File: src/rtl/pipeline_control_unit_pkg.sv
// Shared definitions for the pipeline control unit: opcodes, ALUOp codes and
// the per-stage control bundles.
package pipeline_control_unit_pkg;

  localparam logic [5:0] OP_RTYPE = 6'b000000;
  localparam logic [5:0] OP_LW    = 6'b100011;
  localparam logic [5:0] OP_SW    = 6'b101011;
  localparam logic [5:0] OP_BEQ   = 6'b000100;
  localparam logic [5:0] OP_ADDI  = 6'b001000;
  localparam logic [5:0] OP_J     = 6'b000010;

  localparam logic [1:0] ALUOP_ADD   = 2'b00;
  localparam logic [1:0] ALUOP_SUB   = 2'b01;
  localparam logic [1:0] ALUOP_FUNCT = 2'b10;

  // Nested so that each pipeline stage simply peels off the next sub-bundle.
  typedef struct packed {
    logic regwrite;
    logic memtoreg;
  } wb_ctrl_t;

  typedef struct packed {
    logic     branch;
    logic     memread;
    logic     memwrite;
    wb_ctrl_t wb;
  } mem_ctrl_t;

  typedef struct packed {
    logic       regdst;
    logic       alusrc;
    logic [1:0] aluop;
    mem_ctrl_t  mem;
  } ex_ctrl_t;

  typedef struct packed {
    ex_ctrl_t ex;
    logic     jump;
  } ctrl_t;

  localparam int unsigned CTRL_W = $bits(ctrl_t);

endpackage

File: src/rtl/pipeline_control_unit_control_decoder.sv
// Combinational main-control decode table; shared with single-cycle builds.
module pipeline_control_unit_control_decoder
  import pipeline_control_unit_pkg::*;
#(
  parameter int unsigned OPCODE_W = 6
) (
  input  logic [OPCODE_W-1:0] opcode,
  output logic [CTRL_W-1:0]   ctrl,
  output logic                illegal
);

  ctrl_t c;

  // Opcode to control bundle; unknown opcodes decode to all-zero and flag illegal.
  always_comb begin
    c       = '0;
    illegal = 1'b0;
    case (opcode)
      OP_RTYPE: begin
        c.ex.regdst      = 1'b1;
        c.ex.aluop       = ALUOP_FUNCT;
        c.ex.mem.wb.regwrite = 1'b1;
      end
      OP_LW: begin
        c.ex.alusrc      = 1'b1;
        c.ex.aluop       = ALUOP_ADD;
        c.ex.mem.memread = 1'b1;
        c.ex.mem.wb.regwrite = 1'b1;
        c.ex.mem.wb.memtoreg = 1'b1;
      end
      OP_SW: begin
        c.ex.alusrc       = 1'b1;
        c.ex.aluop        = ALUOP_ADD;
        c.ex.mem.memwrite = 1'b1;
      end
      OP_BEQ: begin
        c.ex.aluop      = ALUOP_SUB;
        c.ex.mem.branch = 1'b1;
      end
      OP_ADDI: begin
        c.ex.alusrc      = 1'b1;
        c.ex.aluop       = ALUOP_ADD;
        c.ex.mem.wb.regwrite = 1'b1;
      end
      OP_J: begin
        c.jump = 1'b1;
      end
      default: begin
        illegal = 1'b1;
      end
    endcase
    ctrl = c;
  end

endmodule

File: src/rtl/pipeline_control_unit.sv
// Pipelined main control: ID decode, ID/EX - EX/MEM - MEM/WB control registers,
// load-use bubble insertion, branch flush, external hold and stall counting.
module pipeline_control_unit
  import pipeline_control_unit_pkg::*;
#(
  parameter int unsigned OPCODE_W    = 6,
  parameter int unsigned REG_ADDR_W  = 5,
  parameter int unsigned CNT_W       = 16,
  parameter logic        LOAD_USE_EN = 1'b1
) (
  input  logic                  clk,
  input  logic                  reset,
  input  logic                  hold,
  input  logic [OPCODE_W-1:0]   opcode_id,
  input  logic [REG_ADDR_W-1:0] rs_id,
  input  logic [REG_ADDR_W-1:0] rt_id,
  input  logic                  branch_taken_mem,
  output logic                  jump_id,
  output logic                  pc_write,
  output logic                  if_id_write,
  output logic                  if_id_flush,
  output logic                  ex_regdst,
  output logic                  ex_alusrc,
  output logic [1:0]            ex_aluop,
  output logic [REG_ADDR_W-1:0] ex_rt,
  output logic                  mem_branch,
  output logic                  mem_memread,
  output logic                  mem_memwrite,
  output logic                  wb_regwrite,
  output logic                  wb_memtoreg,
  output logic                  illegal_op,
  output logic [CNT_W-1:0]      stall_count
);

  logic [CTRL_W-1:0]   dec_vec;
  ctrl_t               dec;
  logic                dec_illegal;
  logic                load_use;

  ex_ctrl_t            ex_q,      ex_d;
  logic [REG_ADDR_W-1:0] ex_rt_q, ex_rt_d;
  mem_ctrl_t           mem_q,     mem_d;
  wb_ctrl_t            wb_q,      wb_d;
  logic                illegal_q, illegal_d;
  logic [CNT_W-1:0]    cnt_q,     cnt_d;

  pipeline_control_unit_control_decoder #(
    .OPCODE_W (OPCODE_W)
  ) u_decoder (
    .opcode  (opcode_id),
    .ctrl    (dec_vec),
    .illegal (dec_illegal)
  );

  assign dec = ctrl_t'(dec_vec);

  // Load in EX whose destination feeds the instruction currently in ID.
  always_comb begin
    load_use = LOAD_USE_EN && ex_q.mem.memread &&
               ((ex_rt_q == rs_id) || (ex_rt_q == rt_id));
  end

  // Next state of the stage registers: hold > flush > load-use > normal advance.
  // A stalled or flushed ID instruction never raises illegal_op; a stalled one
  // is re-decoded on the following cycle, keeping the pulse to one cycle.
  always_comb begin
    ex_d      = ex_q;
    ex_rt_d   = ex_rt_q;
    mem_d     = mem_q;
    wb_d      = wb_q;
    illegal_d = illegal_q;
    cnt_d     = cnt_q;
    if (!hold) begin
      wb_d = mem_q.wb;
      if (branch_taken_mem) begin
        ex_d      = '0;
        ex_rt_d   = rt_id;
        mem_d     = '0;
        illegal_d = 1'b0;
      end else if (load_use) begin
        ex_d      = '0;
        ex_rt_d   = '0;
        mem_d     = ex_q.mem;
        illegal_d = 1'b0;
        if (cnt_q != '1) begin
          cnt_d = cnt_q + 1'b1;
        end
      end else begin
        ex_d      = dec.ex;
        ex_rt_d   = rt_id;
        mem_d     = ex_q.mem;
        illegal_d = dec_illegal;
      end
    end
  end

  // Stage registers with synchronous reset.
  always_ff @(posedge clk) begin
    if (reset) begin
      ex_q      <= '0;
      ex_rt_q   <= '0;
      mem_q     <= '0;
      wb_q      <= '0;
      illegal_q <= 1'b0;
      cnt_q     <= '0;
    end else begin
      ex_q      <= ex_d;
      ex_rt_q   <= ex_rt_d;
      mem_q     <= mem_d;
      wb_q      <= wb_d;
      illegal_q <= illegal_d;
      cnt_q     <= cnt_d;
    end
  end

  // Front-end enables; reset forces the PC and IF/ID to keep moving.
  always_comb begin
    pc_write    = 1'b1;
    if_id_write = 1'b1;
    if_id_flush = 1'b0;
    if (!reset) begin
      if (hold) begin
        pc_write    = 1'b0;
        if_id_write = 1'b0;
      end else if (branch_taken_mem) begin
        if_id_flush = 1'b1;
      end else if (load_use) begin
        pc_write    = 1'b0;
        if_id_write = 1'b0;
      end
    end
  end

  // Registered bundles fanned out to the datapath.
  always_comb begin
    jump_id      = dec.jump && !branch_taken_mem;
    ex_regdst    = ex_q.regdst;
    ex_alusrc    = ex_q.alusrc;
    ex_aluop     = ex_q.aluop;
    ex_rt        = ex_rt_q;
    mem_branch   = mem_q.branch;
    mem_memread  = mem_q.memread;
    mem_memwrite = mem_q.memwrite;
    wb_regwrite  = wb_q.regwrite;
    wb_memtoreg  = wb_q.memtoreg;
    illegal_op   = illegal_q;
    stall_count  = cnt_q;
  end

endmodule
File: config.mk
export PLATFORM = asap7
export DESIGN_NAME = pipeline_control_unit
export DESIGN_NICKNAME = d
export VERILOG_FILES = /design/src/rtl/pipeline_control_unit_pkg.sv /design/src/rtl/pipeline_control_unit_control_decoder.sv /design/src/rtl/pipeline_control_unit.sv
export SDC_FILE = /design/constraint.sdc
export NUM_CORES = 1
export LEC_CHECK = 0
export BUFFER_PORTS_ARGS = -buffer_cell BUFx2_ASAP7_75t_R
export CORE_MARGIN = 1.2
export CORE_UTILIZATION = 54
export CORNER = TC
export DETAILED_ROUTE_END_ITERATION = 10
export GPL_ROUTABILITY_DRIVEN = 0
export PLACE_DENSITY = 0.83
export SLEW_MARGIN = 20
export SYNTH_ARGS = -nofsm -noshare
export SYNTH_HDL_FRONTEND = slang
export SYNTH_SLANG_ARGS = --single-unit
File: constraint.sdc
# times in ps, capacitances in fF
create_clock -name clk -period 325 [get_ports clk]
set_input_delay 48.75 -clock clk [delete_from_list [all_inputs] [get_ports clk]]
set_output_delay 48.75 -clock clk [all_outputs]
set_load 0.5 [all_outputs]
==> results of run 1 <==
-- routing by layer --
metal  GRT usage  up-vias  part of all wire
M3         0.135      169              0.43
M2         0.167     1156              0.36
M1             -      915                 -
M4        0.0376       39              0.15
M7             0        -                 0
M6             0        0                 0
M5        0.0359        0             0.064
-- layout by cell type, fill, tap and decap left out, types with 2 or more instances in the layout --
cell type  count
OR5x1          7
AND4x1         2
AO21x1        16
OAI21x1        2
OR4x1          7
XNOR2x2       10
INVx1         39
OA21x2        11
OR2x2          3
OA211x2        4
AND3x2         2
NOR2x1        10
BUFx3         13
AND5x1         3
OR3x1         14
AND3x1         9
BUFx2         59
AOI21x1        9
NAND2x1        9
AO32x1         8
AOI211x1       4
OAI22x1        2
DFFHQNx1      34
AND2x2         5
-- cell families (layout without fill, tap and decap cells) --
kind of cell               count (synthesis)  count (layout)  share of synthesized area
DFF                                       34              34                      0.355
buffers and inverters                     53             115                      0.102
adders and majority gates                  1               1                    0.00469
xor gates and xnor gates                  10              10                     0.0574
AOI/OAI and AO/OA                         57              57                      0.227
and+or+nand+nor                           74              74                      0.255
-- power breakdown --
group          switching (W)  internal (W)  total [W]
clock network      0.0000446     0.0000645   0.000109
logic              0.0000143     0.0000160  0.0000302
registers         0.00000143      0.000125   0.000126
-- what timing repair did --
action                                  in CTS  in global routing
pin swaps                                   14                  3
setup buffers                                4                  2
endpoints found under the setup margin       2                  2
-- state kept, by name, indices dropped and copies added (netlist names) --
register / count
mem_branch: 1
mem_q: 1
mem_memwrite: 1
ex_q: 3
wb_regwrite: 1
ex_alusrc: 1
ex_aluop: 2
ex_rt: 5
illegal_op: 1
mem_memread: 1
wb_memtoreg: 1
stall_count: 16
-- area by class of cell --
type / instances / area (um2) / area share
multi-input combinational: 142 / 15.2 / 0.438
clock buffer: 8 / 1.12 / 0.0324
tap: 52 / 1.52 / 0.0437
sequential: 34 / 9.91 / 0.286
timing repair buffer: 68 / 5.22 / 0.150
inverter: 39 / 1.71 / 0.0492
-- through the flow --
step	instance area (um2)	setup TNS, ps	setup WS [ps]
6_report	34.7	-25.8	-12.9
5_1_grt	34.7	-42.5	-21.4
4_1_cts	34.5	-21.0	-10.5
3_5_place_dp	33.0	0	36.0
3_3_place_gp	33.0	0	41.5
2_1_floorplan	28.0	0	45.6
-- how the worst max path moves through the flow --
stage,slack (ps),cells past startpoint,startpoint,end
CTS,-11,6,ex_rt[3],if_id_write
finish,-13,6,ex_rt[1],if_id_write
global placement,42,5,stall_count[2],stall_count[13]
global route,-21,6,ex_rt[1],if_id_write
detailed placement,36,5,stall_count[2],stall_count[13]
floorplan,46,6,ex_rt[0],pc_write
==> out/metrics.csv, run 1 <==
metric,value,unit
CP Launch Type,flip-flop,
Post-Syn Area,28.0,um2
worst path bufs/invs,1,
most frequent cell after synthesis,INVx1,
Syn. warnings,1,
sequential share of the synthesized area,0.355,
final setup violation count,2,
Worst Hold Path EP,ex_rt[1],
post-route ant nets,0,
max_cap viols,0,
Worst VDD drop,2.18,mV
Final Max Tran Viols,0,
number of CTS-inserted buffers,5,
wl on M2,200,um
FF-to-FF End,stall_count[7],
Slowest cell on crit path,DFFHQNx1,
top cell type's share of synthesized area,0.355,
CTS Root Cell,BUFx2,
reg2reg start,ex_rt[1],
Syn Area/Cell,0.122,um2
power density cells,7650,nW/um2
Yosys cell types,30,
Worst path max stage delay,69,ps
"Req. time, crit path",276,ps
die area,92.1,um2
total number of vias,2279,
global-route wire length before repair,904,um
final hold violations,0,
WL/cell,1.64,um
WS Path Type,flip-flop to output pin,
relative slew slack,0.749,
Power Total,0.000265,W
failing checks,negative setup slack,
Placement Rows,26,
Final period util,1.04,
ys async rst share,0,
Clock Latency Late Sink,53,ps
DR WL M4,82,um
final core utilization,0.693,
gr usage total,0.0760,
Top Family by Delay on Critical Path,flip-flops,
Lkg Pwr,32.2,nW
vias in the first global route,2078,
DRC,0,
Finished Layout Cells,343,
RSZ-0062 raised after global routing,true,
Reg2Reg Setup Slack,8,ps
Mapped Nets,249,
worst slew pin tran,80.2,ps
largest net degree at the start of global routing,16,
post-DP HPWL,427,um
IO Port Bufs,54,
commonest cells in the synthesized netlist,"INVx1, DFFHQNx1, AO21x1",
area growth from synthesis to layout,24.0,%
worst hold slack,12.8,ps
Die Wd,9.60,um
largest cells by area after synthesis,"DFFHQNx1, INVx1, XNOR2x2, AO21x1, OR3x1",
Post-CTS Hold Buffers,0,
FILL cells,282,
nets,310,
min-delay src,rt_id[1],
Hold WC Path Type,primary input to flip-flop,
CTS tree,done,
DR iter-0 viols,18,
Max Fclk,2.96,GHz
DIE HEIGHT,9.60,um
"area leader, netlist",DFFHQNx1,
H-tree Lvls,2,
DR WL M3,244,um
DRT Pass-1 Iters,3,
Clock Skew,5.41,ps
Post-Route WL,563,um
status,"finished, violations left",
Inserted Diodes,0,
reg2reg path depth,8,
placed insts,329,
"Primary FF master, synth",DFFHQNx1,
setup ws final,-12.9,ps
WHS Path Cells,2,
via/cell ratio,6.64,
Setup crit end kind,output pin,
post_cts resized,0,
post-layout min period,338,ps
#FFs+latches synth,34,
proportion of layout cells with a drive suffix above 1,0.392,
total grt overflow,0,
clock sink total,34,
clk buf depth,2,
core area,50.0,um2
Initial Util,0.559,
crit path max fanout,3,
Cells after Synth,229,
Worst Path Arrival,289,ps
IO Pins,55,
Clock transition at path regs,35,ps
crit-path cells,XNOR2x2 -> OR3x1 -> OA22x2 -> OR2x2 -> AO21x1 -> BUFx2,
Note: power is estimated with default switching activity, not from simulation.
==> run 2: changes to the inputs <==
--- a/config.mk
+++ b/config.mk
@@ -11,6 +11,7 @@
 export CORNER = TC
 export DETAILED_ROUTE_END_ITERATION = 10
 export GPL_ROUTABILITY_DRIVEN = 0
+export MAX_ROUTING_LAYER = M5
 export PLACE_DENSITY = 0.83
 export SLEW_MARGIN = 20
 export SYNTH_ARGS = -nofsm -noshare
==> constraint.sdc (replaced) <==
# times in ps, capacitances in fF
create_clock -name clk -period 325 [get_ports clk]
set_input_delay 48.75 -clock clk [delete_from_list [all_inputs] [get_ports clk]]
set_output_delay 48.75 -clock clk [all_outputs]
set_load 10 [all_outputs]
==> run 2 against run 1 <==
Net effect: the flow still finishes with violations (negative setup slack); final area is 2.4% lower; fmax is 2.6% lower; power fell by 8.4%; final cell count is 2.3% lower; via count decreased by 2.6%; register-to-register slack gained 27 ps; worst setup slack worse by 8.9 ps; critical path depth unchanged; sequential cell count did not move; critical path type unchanged; largest cell class unchanged.
==> out/metrics.csv, run 2 (synthesis gave the netlist of run 1 again) <==
metric,value,unit,change
status,"finished, violations left",,
failing checks,negative setup slack,,
Final Max Tran Viols,0,,unchanged
Setup WS pre-CTS,27.7,ps,-8.35 ps
final hold violations,0,,unchanged
"Req. time, crit path",276,ps,about the same
Post-CTS Hold Buffers,0,,unchanged
relative slew slack,0.736,,-0.0129
total number of vias,2219,,-2.6%
setup ws final,-21.9,ps,-8.95 ps
CTS Root Cell,BUFx2,,
die area,92.1,um2,unchanged
Hold WC Path Type,primary input to flip-flop,,
post-route ant nets,0,,unchanged
post-layout min period,347,ps,+8.95 ps
WL/cell,1.64,um,-0.16%
DIE HEIGHT,9.60,um,unchanged
power density cells,7180,nW/um2,-6.1%
CP Launch Type,flip-flop,,
max_cap viols,0,,unchanged
clock sink total,34,,unchanged
core area,50.0,um2,unchanged
reg2reg path depth,5,,-3
most frequent cells in the layout,"BUFx2, INVx1, DFFHQNx1",,
via/cell ratio,6.62,,-0.31%
Setup TNS Final,-43.7,ps,-17.9 ps
crit path max fanout,3,,unchanged
nets,302,,-2.6%
Max Fclk,2.88,GHz,-2.6%
Largest register FFs,16,,unchanged
Inserted Diodes,0,,unchanged
worst slew pin tran,84.4,ps,+4.13 ps
Die Wd,9.60,um,unchanged
DR WL M3,240,um,-1.6%
WHS Path Cells,2,,unchanged
CTS tree,done,,
Post-Route WL,549,um,-2.5%
vias in the first global route,2090,,+0.58%
RSZ-0062 raised after global routing,true,,
Clock transition at path regs,31,ps,-4 ps
DR WL M4,56,um,-32%
Reg2Reg Setup Slack,36,ps,+27 ps
final setup violation count,2,,unchanged
Worst Path Arrival,298,ps,+9 ps
Clock Latency Late Sink,52,ps,about the same
DRC,0,,unchanged
Clock Skew,4.93,ps,-0.477 ps
FILL cells,291,,+3.2%
Final period util,1.07,,+0.0275
Placement Rows,26,,unchanged
global-route wire length before repair,894,um,-1.1%
wl on M2,221,um,+11%
post-DP HPWL,426,um,-0.33%
Lkg Pwr,30.6,nW,-4.9%
IO Pins,55,,unchanged
clk buf depth,2,,unchanged
"commonest non-fill, non-tap cell in the layout",BUFx2,,
placed inst area,32.9,um2,-0.31%
WS Path Type,flip-flop to output pin,,
largest net degree at the start of global routing,18,,+2
Worst VDD drop,1.53,mV,-30%
worst hold slack,15.8,ps,+2.98 ps
proportion of layout cells with a drive suffix above 1,0.378,,-0.0137
Setup crit end kind,output pin,,
gr usage total,0.0981,,+0.0220
placed insts,327,,-0.61%
Initial Util,0.559,,unchanged
number of CTS-inserted buffers,5,,unchanged
fin area,33.8,um2,-2.4%
Finished Layout Cells,335,,-2.3%
IO Port Bufs,54,,unchanged
DRT Pass-1 Iters,2,,-1
total grt overflow,0,,unchanged
H-tree Lvls,2,,unchanged
area growth from synthesis to layout,21.0,%,
DR iter-0 viols,34,,+16
-- run 2: changes by cell type in the layout (fill, tap and decap cells not counted), sizes merged --
cell  before  now
BUF       76   68
-- run 2: metal layers --
| metal | vias to the layer above | GRT usage | share of wire |
|---|---|---|---|
| M3 | 153 | 0.133 | 0.44 |
| M2 | 1134 | 0.178 | 0.40 |
| M4 | 33 | 0.0213 | 0.10 |
| M5 | 0 | 0.0378 | 0.056 |
| M1 | 899 | - | - |
| M7 | - | - | 0 |
| M6 | 0 | - | 0 |
-- run 2: stage by stage --
stage          total power, W  utilization
6_report             0.000243        0.676
5_1_grt              0.000249        0.676
4_1_cts              0.000244        0.676
3_5_place_dp         0.000169        0.658
3_3_place_gp         0.000169        0.658
2_1_floorplan        0.000159            -
-- run 2: layout make-up --
class	instances	area (um2)	share of cell area
Clock buffer	8	0.758	0.0224
Inverter	39	1.71	0.0504
Multi-Input combinational cell	142	15.2	0.450
Sequential cell	34	9.91	0.293
Tap cell	52	1.52	0.0448
Timing Repair Buffer	60	4.72	0.140
-- run 2: critical path, cell delays in order, from the launching register on --
cell and delay, ps:
DFFHQNx1 67, XNOR2x2 40, OR3x1 34, OA22x2 30, OR2x2 23, AO21x2 27
BUFx6f 25
-- run 2: final timing paths --
kind | startpoint | end
worst max register to register | stall_count[0] | stall_count[13]
worst min register to register | stall_count[15] | stall_count[15]
worst max-delay path | ex_rt[2] | pc_write
worst min-delay path | rt_id[0] | ex_rt[0]
-- run 2: where the power goes --
group | switching (W) | total, W | leakage, nW | internal [W]
Sequential | 0.00000144 | 0.000126 | 7.48 | 0.000125
Combinational | 0.0000224 | 0.0000380 | 22.3 | 0.0000156
Clock | 0.0000419 | 0.0000789 | 0.853 | 0.0000371
Total | 0.0000657 | 0.000243 | 30.6 | 0.000177
-- run 2: what timing repair did --
| action | in CTS | in global routing |
|---|---|---|
| setup endpoints to repair | 2 | 2 |
| endpoints found under the hold margin | 0 | 0 |
| pin swaps | 3 | 5 |
| resized for setup | 6 | 0 |
| setup buffers | 0 | 0 |
==> run 3: changes to the inputs <==
--- a/config.mk
+++ b/config.mk
@@ -7,12 +7,12 @@
 export LEC_CHECK = 0
 export BUFFER_PORTS_ARGS = -buffer_cell BUFx2_ASAP7_75t_R
 export CORE_MARGIN = 1.2
-export CORE_UTILIZATION = 54
+export CORE_UTILIZATION = 55
 export CORNER = TC
 export DETAILED_ROUTE_END_ITERATION = 10
 export GPL_ROUTABILITY_DRIVEN = 0
-export MAX_ROUTING_LAYER = M5
-export PLACE_DENSITY = 0.83
+export PLACE_DENSITY = 0.85
+export REMOVE_ABC_BUFFERS = 1
 export SLEW_MARGIN = 20
 export SYNTH_ARGS = -nofsm -noshare
 export SYNTH_HDL_FRONTEND = slang
==> constraint.sdc (replaced) <==
# times in ps, capacitances in fF
create_clock -name clk -period 410 [get_ports clk]
set_input_delay 61.5 -clock clk [delete_from_list [all_inputs] [get_ports clk]]
set_output_delay 61.5 -clock clk [all_outputs]
set_load 10 [all_outputs]
==> run 3 against run 2 <==
Net effect: the flow now finishes without violations; die area decreased by 1.4%; final area decreased by 2.0%; non-clock buffer count decreased by 5; final cell count decreased by 2.1%; combinational power decreased by 24%; clock power decreased by 14%; critical path type unchanged; largest cell class unchanged.
==> out/metrics.csv, run 3 (synthesis gave the netlist of run 1 again) <==
metric,value,unit,change
fin area,33.2,um2,-2.0%
worst slew pin tran,193,ps,+108 ps
WHS Path Cells,2,,unchanged
relative slew slack,0.397,,-0.339
DR WL M4,71,um,+27%
Clock Latency Late Sink,54,ps,+2 ps
power density cells,5940,nW/um2,-17%
post_cts resized,0,,-6
min-delay src,rt_id[2],,
Initial Util,0.586,,+0.0268
DRT Pass-1 Iters,3,,+1
max_cap viols,0,,unchanged
area growth from synthesis to layout,18.6,%,
Worst Path Arrival,312,ps,+14 ps
DRC,0,,unchanged
status,finished clean,,
CP Launch Type,flip-flop,,
proportion of layout cells with a drive suffix above 1,0.363,,-0.0148
Final period util,0.912,,
wl on M2,207,um,-6.3%
IO Pins,55,,unchanged
Post-CTS Setup Inserts,0,,unchanged
"Req. time, crit path",349,ps,+72 ps
DIE HEIGHT,9.53,um,-0.69%
Post-CTS Hold Buffers,0,,unchanged
Clock transition at path regs,35,ps,+5 ps
nets,297,,-1.7%
number of CTS-inserted buffers,5,,unchanged
Clock Skew,5.47,ps,+0.543 ps
clock sink total,34,,unchanged
top sig layer,M5,,
Max Fclk,2.67,GHz,
Die Wd,9.53,um,-0.69%
Lkg Pwr,29.4,nW,-4.0%
WS Path Type,flip-flop to output pin,,
post-route ant nets,0,,unchanged
Inserted Diodes,0,,unchanged
"commonest non-fill, non-tap cell in the layout",BUFx2,,
core area,47.7,um2,-4.6%
total grt overflow,0,,unchanged
DR iter-0 viols,47,,+38%
gr usage total,0.0747,,-0.0233
CTS tree,done,,
Worst setup startpoint,ex_rt[0],,
via/cell ratio,6.80,,+2.6%
Post-Route WL,550,um,+0.18%
largest net degree at the start of global routing,25,,+7
DR WL M3,248,um,+3.3%
post-layout min period,374,ps,
reg2reg path depth,5,,unchanged
WL/cell,1.68,um,+2.3%
FILL cells,270,,-7.2%
Placement Rows,25,,-3.8%
clk buf depth,2,,unchanged
post-DP HPWL,412,um,-3.2%
Setup TNS Final,0,ps,+43.7 ps
Setup crit end kind,output pin,,
most frequent cells in the layout,"BUFx2, INVx1, DFFHQNx1",,
placed inst area,32.3,um2,-1.9%
vias in the first global route,2038,,-2.5%
Final Max Tran Viols,0,,unchanged
H-tree Lvls,2,,unchanged
reg2reg start,ex_rt[0],,
Hold WC Path Type,primary input to flip-flop,,
total number of vias,2230,,+0.50%
Largest register FFs,16,,unchanged
RSZ-0062 raised after global routing,false,,
Worst VDD drop,1.28,mV,-17%
final hold violations,0,,unchanged
global-route wire length before repair,872,um,-2.5%
crit path max fanout,3,,unchanged
final setup violation count,0,,-2
die area,90.8,um2,-1.4%
IO Port Bufs,54,,unchanged
CTS Root Cell,BUFx2,,
[run 3: cell types whose count changed in the layout (fill, tap and decap cells not counted), sizes merged]
cell / change
INV: +1
BUF: -6
[run 3: layout make-up]
cell class / instances / area [um2] / area share
multi-input combinational: 142 / 15.2 / 0.459
sequential: 34 / 9.91 / 0.299
timing repair buffer: 55 / 4.02 / 0.121
inverter: 39 / 1.71 / 0.0515
tap: 50 / 1.46 / 0.0440
clock buffer: 7 / 0.773 / 0.0233
clock inverter: 1 / 0.0729 / 0.00220
[run 3: layer usage]
| layer | GRT usage | up-vias |
|---|---|---|
| M1 | - | 889 |
| M2 | 0.163 | 1135 |
| M3 | 0.140 | 176 |
| M4 | 0.0315 | 30 |
| M5 | 0.0304 | 0 |
| M6 | 0 | 0 |
| M7 | 0 | - |
[run 3: worst paths after layout]
path	endpoint	slack, ps
worst max-delay path	if_id_write	36
worst min-delay path	ex_rt[2]	24
worst max register to register	stall_count[3]	94
worst min register to register	stall_count[10]	64
[run 3: critical path: stages (launching register included)]
cell and delay (ps):
DFFHQNx1 68, XNOR2x2 41, OR3x1 35, OA22x2 31, OR2x2 23, AO21x1 22, BUFx2 37
[run 3: power breakdown]
part / leakage (nW) / switching [W] / internal [W]
Combinational: 20.9 / 0.0000174 / 0.0000113
Sequential: 7.48 / 0.00000114 / 0.0000988
Clock: 1.03 / 0.0000345 / 0.0000337
[run 3: through the flow]
step / hold WS [ps] / power, W / cells / setup WS, ps / utilization
3_3_place_gp: 64.7 / 0.000133 / 320 / 86.9 / 0.677
2_1_floorplan: 56.2 / 0.000123 / 215 / 57.4 / -
3_5_place_dp: 65.2 / 0.000133 / 320 / 86.3 / 0.677
4_1_cts: 23.2 / 0.000197 / 328 / 35.0 / 0.694
6_report: 23.8 / 0.000197 / 328 / 36.1 / 0.694
5_1_grt: 20.4 / 0.000201 / 328 / 25.6 / 0.694
